### src/rtl/and_nand_nor_unit.sv
// Two-operand bitwise AND/NAND/NOR unit with combinational taps and a registered, op-selected result.
// Optional macro AND_NAND_NOR_PARITY_EN adds a registered parity output of the captured result.
module and_nand_nor_unit #(
   parameter int WIDTH = 1
) (
   input  logic             clk,
   input  logic             rst_n,
   input  logic             in_valid,
   input  logic [WIDTH-1:0] a,
   input  logic [WIDTH-1:0] b,
   input  logic [1:0]       op_sel,
   output logic [WIDTH-1:0] and_c,
   output logic [WIDTH-1:0] nand_c,
   output logic [WIDTH-1:0] nor_c,
   output logic             out_valid,
   output logic [WIDTH-1:0] out_c,
   output logic             op_err
`ifdef AND_NAND_NOR_PARITY_EN
   ,
   output logic             out_par
`endif
);

   logic [WIDTH-1:0] sel_next;
   logic             out_valid_reg;
   logic [WIDTH-1:0] out_c_reg;
   logic             op_err_reg;

   genvar gi;
   generate
      for (gi = 0; gi < WIDTH; gi++) begin : g_bit
         assign and_c[gi]  = a[gi] & b[gi];
         assign nand_c[gi] = ~(a[gi] & b[gi]);
         assign nor_c[gi]  = ~(a[gi] | b[gi]);
      end
   endgenerate

   // Reserved op code selects an all-zero result so out_c never carries stale data with op_err.
   always_comb begin
      sel_next = '0;
      case (op_sel)
         2'b00:   sel_next = and_c;
         2'b01:   sel_next = nand_c;
         2'b10:   sel_next = nor_c;
         default: sel_next = '0;
      endcase
   end

   always_ff @(posedge clk or negedge rst_n) begin
      if (!rst_n) begin
         out_valid_reg <= 1'b0;
         out_c_reg     <= '0;
         op_err_reg    <= 1'b0;
      end else if (in_valid) begin
         out_valid_reg <= 1'b1;
         out_c_reg     <= sel_next;
         op_err_reg    <= (op_sel == 2'b11);
      end else begin
         out_valid_reg <= 1'b0;
         op_err_reg    <= 1'b0;
      end
   end

   assign out_valid = out_valid_reg;
   assign out_c     = out_c_reg;
   assign op_err    = op_err_reg;

`ifdef AND_NAND_NOR_PARITY_EN
   logic out_par_reg;

   always_ff @(posedge clk or negedge rst_n) begin
      if (!rst_n) begin
         out_par_reg <= 1'b0;
      end else if (in_valid) begin
         out_par_reg <= ^sel_next;
      end
   end

   assign out_par = out_par_reg;
`endif

endmodule

### config.mk
export PLATFORM = ihp-sg13g2
export DESIGN_NAME = and_nand_nor_unit
export DESIGN_NICKNAME = d
export VERILOG_FILES = /design/src/rtl/and_nand_nor_unit.sv
export SDC_FILE = /design/constraint.sdc
export NUM_CORES = 1
export LEC_CHECK = 0
export ABC_AREA = 1
export BUFFER_PORTS_ARGS = -buffer_cell sg13g2_buf_2
export CORE_AREA = 18 18 81 84
export CTS_BUF_LIST = sg13g2_buf_4 sg13g2_buf_8
export DETAILED_ROUTE_END_ITERATION = 10
export DIE_AREA = 0 0 99 102
export GPL_ROUTABILITY_DRIVEN = 0
export PLACE_DENSITY = 0.3
export SYNTH_ARGS = -nofsm -noshare
export SYNTH_HDL_FRONTEND = slang
export SYNTH_SLANG_ARGS = --single-unit
### constraint.sdc
create_clock -name clk -period 0.8 [get_ports clk]
set_clock_uncertainty 0.05 [all_clocks]
set_input_delay 0.2 -clock clk [delete_from_list [all_inputs] [get_ports clk]]
set_output_delay 0.2 -clock clk [all_outputs]
set_load 0.01 [all_outputs]
==> results of run 1 <==
## how the worst min path moves through the flow
| stage | start | end | slack (ns) | depth (start not counted) |
|---|---|---|---|---|
| finish | in_valid | out_valid$_DFF_PN0_ | 0.09 | 1 |
| global route | in_valid | out_valid$_DFF_PN0_ | 0.09 | 1 |
| CTS | in_valid | out_valid$_DFF_PN0_ | 0.09 | 1 |
| detailed placement | out_c$_DFFE_PN0P_ | out_c$_DFFE_PN0P_ | 0.24 | 2 |
| global placement | out_c$_DFFE_PN0P_ | out_c$_DFFE_PN0P_ | 0.24 | 2 |
| floorplan | in_valid | out_valid$_DFF_PN0_ | 0.18 | 0 |
## final cells by class
| class | instances | area, um^2 |
|---|---|---|
| Timing Repair Buffer | 12 | 109 |
| Sequential cell | 3 | 147 |
| Fill cell | 316 | 3570 |
| Multi-Input combinational cell | 12 | 105 |
| Clock inverter | 1 | 5.44 |
| Clock buffer | 3 | 43.5 |
| Inverter | 4 | 25.4 |
## critical path: cells and delay by family
| kind | cells | cell delay (ns) |
|---|---|---|
| buffers and inverters | 3 | 0.18 |
| AND/OR/NAND/NOR | 1 | 0.08 |
## per-layer routing
layer | up-vias | wire (um)
Metal1 | 90 | -
Metal2 | 68 | 293
Metal3 | 0 | 424
Metal4 | 0 | 0
Metal5 | - | 0
## cell usage in the layout, fill, tap and decap left out
| cell type | count |
|---|---|
| buf_2 | 12 |
| buf_4 | 3 |
| dfrbpq_1 | 3 |
| inv_1 | 3 |
| inv_2 | 2 |
| nand2_1 | 4 |
| nand2_2 | 3 |
| nand3_1 | 1 |
| nor2_1 | 2 |
| nor2_2 | 1 |
| nor3_1 | 1 |
## report_power, final
group          switching, mW  internal (mW)  total (mW)
combinational         0.0245         0.0231      0.0476
clock                 0.0498          0.140       0.190
sequential           0.00228          0.212       0.215
## cell families after synthesis
kind of cell | after synthesis | share of synthesized area
AND/OR/NAND/NOR | 12 | 0.379
buffers and inverters | 4 | 0.0915
flip-flops | 3 | 0.529
## per-stage QoR
stage | area [um^2] | cells
global placement | 386 | 31
finish | 435 | 35
floorplan | 278 | 19
global route | 435 | 35
detailed placement | 386 | 31
CTS | 435 | 35
==> flow_summary_export.csv, run 1 <==
group,metric,value,unit
worst_hold_path,hp-class,"input port to register",
timing,fin_crit,0.708,ns
synthesis,synthTopCellsByArea,"dfrbpq_1, nand2_2, nand2_1",
timing,tns,0,ns
timing,relSlewSlack,0.968,
flow_run,maxCapViolations,0,
final_layout,nNetsFinal,43,
synthesis,synth_cell_type_count,9,
synthesis,synth_common_cells,"nand2_1, dfrbpq_1, nand2_2",
floorplan,fp.dieW,99,um
critical_path,crit_chain,"buf_2 > nand2_2 > inv_1 > buf_2",
synthesis,synth.cell_area,278,um^2
critical_path,endpoint_kind,"primary output",
critical_path,rr_startpoint,"out_c$_DFFE_PN0P_",
critical_path,cpMostUsedCell,"buf_2",
place,dp_hpwl,631,um
critical_path,path_class,"input port to primary output",
routing,vias,158,
floorplan,die_y,102,um
floorplan,core_area,4010,um^2
clock_network,clk_pin_slew_worst_paths,0.03,ns
global_routing,grt_pass1_vias,194,
pwr,p_total,452,uW
clock_network,ctsHoldBuffers,0,
critical_path,max_stage_delay,0.08,ns
timing,final-setup-viol-count,0,
synthesis,syn_inst,19,
critical_path,cp.required,0.55,ns
floorplan,ios,13,
critical_path,crit_arrival,0.46,ns
critical_path,rr_endpoint,"out_c$_DFFE_PN0P_",
synthesis,postSynthAreaPerCell,14.6,um^2
floorplan,dieArea,10100,um^2
critical_path,crit_start,"b",
critical_path,r2r_cells,2,
outcome,status,"complete, no violations",
global_routing,gr-total-overflow,0,
critical_path,rrSetupSlack,0.36,ns
synthesis,post-synth-top-count-cell,"nand2_1",
global_routing,grt_first_pass_wirelength,1200,um
clock_network,cts_buffers,3,
critical_path,critPathCapture,"and_c",
routing,wire_per_inst,20.5,um
final_layout,layout-drive-gt1-share,0.600,
critical_path,critPathSlowestCell,"nand2_2",
floorplan,floorplan.initialDensity,0.0692,
clock_network,h-tree-depth,1,
timing,drv_fanout,0,
routing,first_pass_iters,2,
timing,period_share,0.885,
final_layout,diodes,0,
routing,drt_iter0_drc,7,
final_layout,final_util,0.109,
synthesis,yosysWarnings,1,
timing,fmax,1.41,GHz
place,pre_cts_ws,0.0849,ns
clock_network,clock_path_buffers,2,
global_routing,grt_use_metal3,0.0245,
routing,ant_nets,0,
timing,rsz0062_at_grt,"false",
critical_path,start_kind,"input port",
timing,setup_ws,0.0921,ns
floorplan,taps,0,
global_routing,grt.busiest_layer,"Metal3",
place,port_buffers,12,
critical_path,cp_max_fo,4,
timing,hold_violations,0,
routing,wirelength,718,um
clock_network,post_cts_resize_count,0,
pwr,power.density,1040,nW/um^2
final_layout,syn_to_final_growth,56.9,%
global_routing,grt_max_degree,5,
synthesis,synth-seq-cells,3,
clock_network,cts_root_buffer,"buf_4",
synthesis,yosys.area.top_type,"dfrbpq_1",
routing,route.detailed.drc,0,
timing,tightestPinTransition,0.0800,ns
clock_network,cts.sinks,3,
clock_network,postCtsSetupBuffers,0,
global_routing,track_usage,0.0121,
synthesis,synth.top_cell.area_share,0.529,
global_routing,antenna_found_initial,0,
floorplan,row_count,17,
timing,maxSlewViolCount,0,
synthesis,synth-seq-area-share,0.529,
timing,hold_slack,0.0921,ns
synthesis,synth_top_flop_cell,"dfrbpq_1",
pwr,vdd_drop_max,0.00157,V
global_routing,metal4_usage,0,
synthesis,syn-num-nets,26,
pwr,total_leakage_power,223,nW
global_routing,grt_use_metal2,0.0235,
clock_network,cts_tree,"built",
clock_network,clock_latency,0.15,ns
routing,vias_per_cell,4.51,
(Power assumes the default switching activity.)
==> run 2, diff against run 1 <==
--- a/config.mk
+++ b/config.mk
@@ -5,7 +5,7 @@
 export SDC_FILE = /design/constraint.sdc
 export NUM_CORES = 1
 export LEC_CHECK = 0
-export ABC_AREA = 1
+export ABC_AREA = 0
 export BUFFER_PORTS_ARGS = -buffer_cell sg13g2_buf_2
 export CORE_AREA = 18 18 81 84
 export CTS_BUF_LIST = sg13g2_buf_4 sg13g2_buf_8
==> flow_summary_export.csv, run 2 <==
group,metric,value,unit
pwr,power_switching,77.3,uW
routing,drt_iter0_drc,6,
critical_path,critPathSlowestCell,"and2_1",
synthesis,synth.top_cell.area_share,0.536,
final_layout,diodes,0,
final_layout,nNetsFinal,41,
clock_network,cts_buffers,3,
place,port_buffers,12,
timing,maxSlewViolCount,0,
critical_path,start_kind,"input port",
pwr,power.density,1050,nW/um^2
synthesis,synth-seq-cells,3,
timing,final-setup-viol-count,0,
place,place_area,383,um^2
synthesis,synth_top_flop_cell,"dfrbpq_1",
clock_network,postCtsSetupBuffers,0,
synthesis,yosys.area.top_type,"dfrbpq_1",
pwr,swShare,0.170,
timing,relSlewSlack,0.965,
critical_path,path_buf_inv,3,
flow_run,maxCapViolations,0,
timing,hold_violations,0,
final_layout,layout_commonest_cell,"buf_2",
timing,fin_crit,0.752,ns
routing,first_pass_iters,2,
global_routing,grt_pass1_vias,195,
synthesis,yosysWarnings,1,
timing,tns,0,ns
floorplan,row_count,17,
floorplan,fp.dieW,99,um
timing,drv_fanout,0,
pwr,seqPwrFrac,0.473,
routing,vias,158,
routing,vias_per_cell,4.79,
global_routing,gr-total-overflow,0,
critical_path,cp_max_fo,3,
clock_network,h-tree-depth,1,
pwr,power_frac_comb,0.108,
synthesis,postSynthAreaPerCell,16.1,um^2
clock_network,clock_latency,0.15,ns
place,dp.cells,29,
clock_network,cts.sinks,3,
worst_hold_path,hp-class,"input port to register",
floorplan,dieArea,10100,um^2
critical_path,crit_arrival,0.50,ns
global_routing,antenna_found_initial,0,
critical_path,endpoint_kind,"primary output",
timing,rsz0062_at_grt,"false",
synthesis,syn-num-nets,24,
pwr,pwr-share-clk,0.419,
timing,fmax,1.33,GHz
routing,route.detailed.drc,0,
critical_path,crit_chain,"buf_2 > and2_1 > inv_1 > buf_2",
pwr,vdd_drop_max,0.00317,V
place,dp_hpwl,647,um
synthesis,synthTopCellsByArea,"dfrbpq_1, nor2b_1, nand4_1",
routing,ant_nets,0,
critical_path,max_stage_delay,0.12,ns
global_routing,grt_first_pass_wirelength,1250,um
floorplan,taps,0,
routing,wire_per_inst,23.7,um
pwr,p_int,378,uW
critical_path,cpMostUsedCell,"buf_2",
clock_network,ctsHoldBuffers,0,
global_routing,track_usage,0.0129,
final_layout,layout-drive-gt1-share,0.485,
clock_network,post_cts_resize_count,0,
routing,wirelength,782,um
clock_network,cts_root_buffer,"buf_4",
timing,tightestPinTransition,0.0878,ns
synthesis,synth-seq-area-share,0.536,
final_layout,syn_to_final_growth,57.6,%
clock_network,clock_path_buffers,2,
final_layout,fillers,315,
clock_network,clk_pin_slew_worst_paths,0.03,ns
critical_path,cp_top_family,"buffers and inverters",
synthesis,synth.cell_area,274,um^2
final_layout,instances_no_fill,33,
floorplan,die_y,102,um
floorplan,floorplan.initialDensity,0.0683,
clock_network,cts_tree,"built",
critical_path,path_class,"input port to primary output",
synthesis,synth_common_cells,"dfrbpq_1, nor2b_1, inv_1, nand4_1",
synthesis,synth_cell_type_count,11,
timing,period_share,0.940,
outcome,status,"complete, no violations",
global_routing,grt_max_degree,7,
floorplan,core_area,4010,um^2
critical_path,cp.required,0.55,ns
floorplan,ios,13,
final_layout,mostFrequentLayoutCells,"buf_2, inv_1, nor2b_1, buf_4, dfrbpq_1",
pwr,total_leakage_power,224,nW
final_layout,fin_area,432,um^2
synthesis,syn_inst,17,
run 2: cell count changes after synthesis, sizes merged:
cell	delta
and2	+1
and3	+1
inv	-2
nand2	-7
nand2b	+1
nand4	+2
nor2	-1
nor2b	+3
nor3	-1
o21ai	+1
run 2: logic make-up (layout without fill, tap and decap cells):
kind of cell	count (synthesis)	in the layout	share of synthesized area
AOI/OAI and AO/OA	1	1	0.0331
buffers and inverters	2	18	0.0397
DFF	3	3	0.536
and+or+nand+nor	11	11	0.391
run 2: area by class of cell:
class                      count  area, um^2  share of cell area
sequential                     3         147               0.340
clock buffer                   3        43.5               0.101
inverter                       2        10.9              0.0252
clock inverter                 1        5.44              0.0126
multi-input combinational     12         116               0.269
timing repair buffer          12         109               0.252
run 2: through the flow:
step / hold slack [ns] / worst slack (ns) / power, mW / utilization
after floorplan: 0.182 / 0.177 / 0.234 / -
after global placement: 0.282 / 0.0445 / 0.267 / 0.0955
after detailed placement: 0.277 / 0.0376 / 0.267 / 0.0955
after CTS: 0.124 / 0.0374 / 0.461 / 0.108
after global routing: 0.131 / 0.00855 / 0.485 / 0.108
final: 0.126 / 0.0480 / 0.455 / 0.108
run 2: power by group through the flow:
| stage | clock (mW) | combinational (mW) | sequential, mW |
|---|---|---|---|
| 5_1_grt | 0.212 | 0.0563 | 0.217 |
| 2_1_floorplan | 0 | 0.0154 | 0.219 |
| 6_report | 0.191 | 0.0491 | 0.215 |
| 3_3_place_gp | 0 | 0.0502 | 0.217 |
| 4_1_cts | 0.195 | 0.0502 | 0.216 |
| 3_5_place_dp | 0 | 0.0501 | 0.217 |
run 2: final timing paths:
path                              startpoint                  end  slack [ns]  depth (start not counted)
setup / recovery                           b               nand_c        0.05                          4
hold / removal                      in_valid  out_valid$_DFF_PN0_        0.13                          1
setup reg to reg           out_c$_DFFE_PN0P_    out_c$_DFFE_PN0P_        0.34                          2
hold reg to reg            out_c$_DFFE_PN0P_    out_c$_DFFE_PN0P_        0.28                          2
max in group asynchronous              rst_n  out_valid$_DFF_PN0_        0.50                          1
min in group asynchronous              rst_n     op_err$_DFF_PN0_        0.18                          1
run 2: routing by layer:
layer   share of wire  global-route usage  wire (um)
Metal5              0                   0          0
Metal4              0                   0          0
Metal3           0.64              0.0305        499
Metal2           0.36              0.0197        283
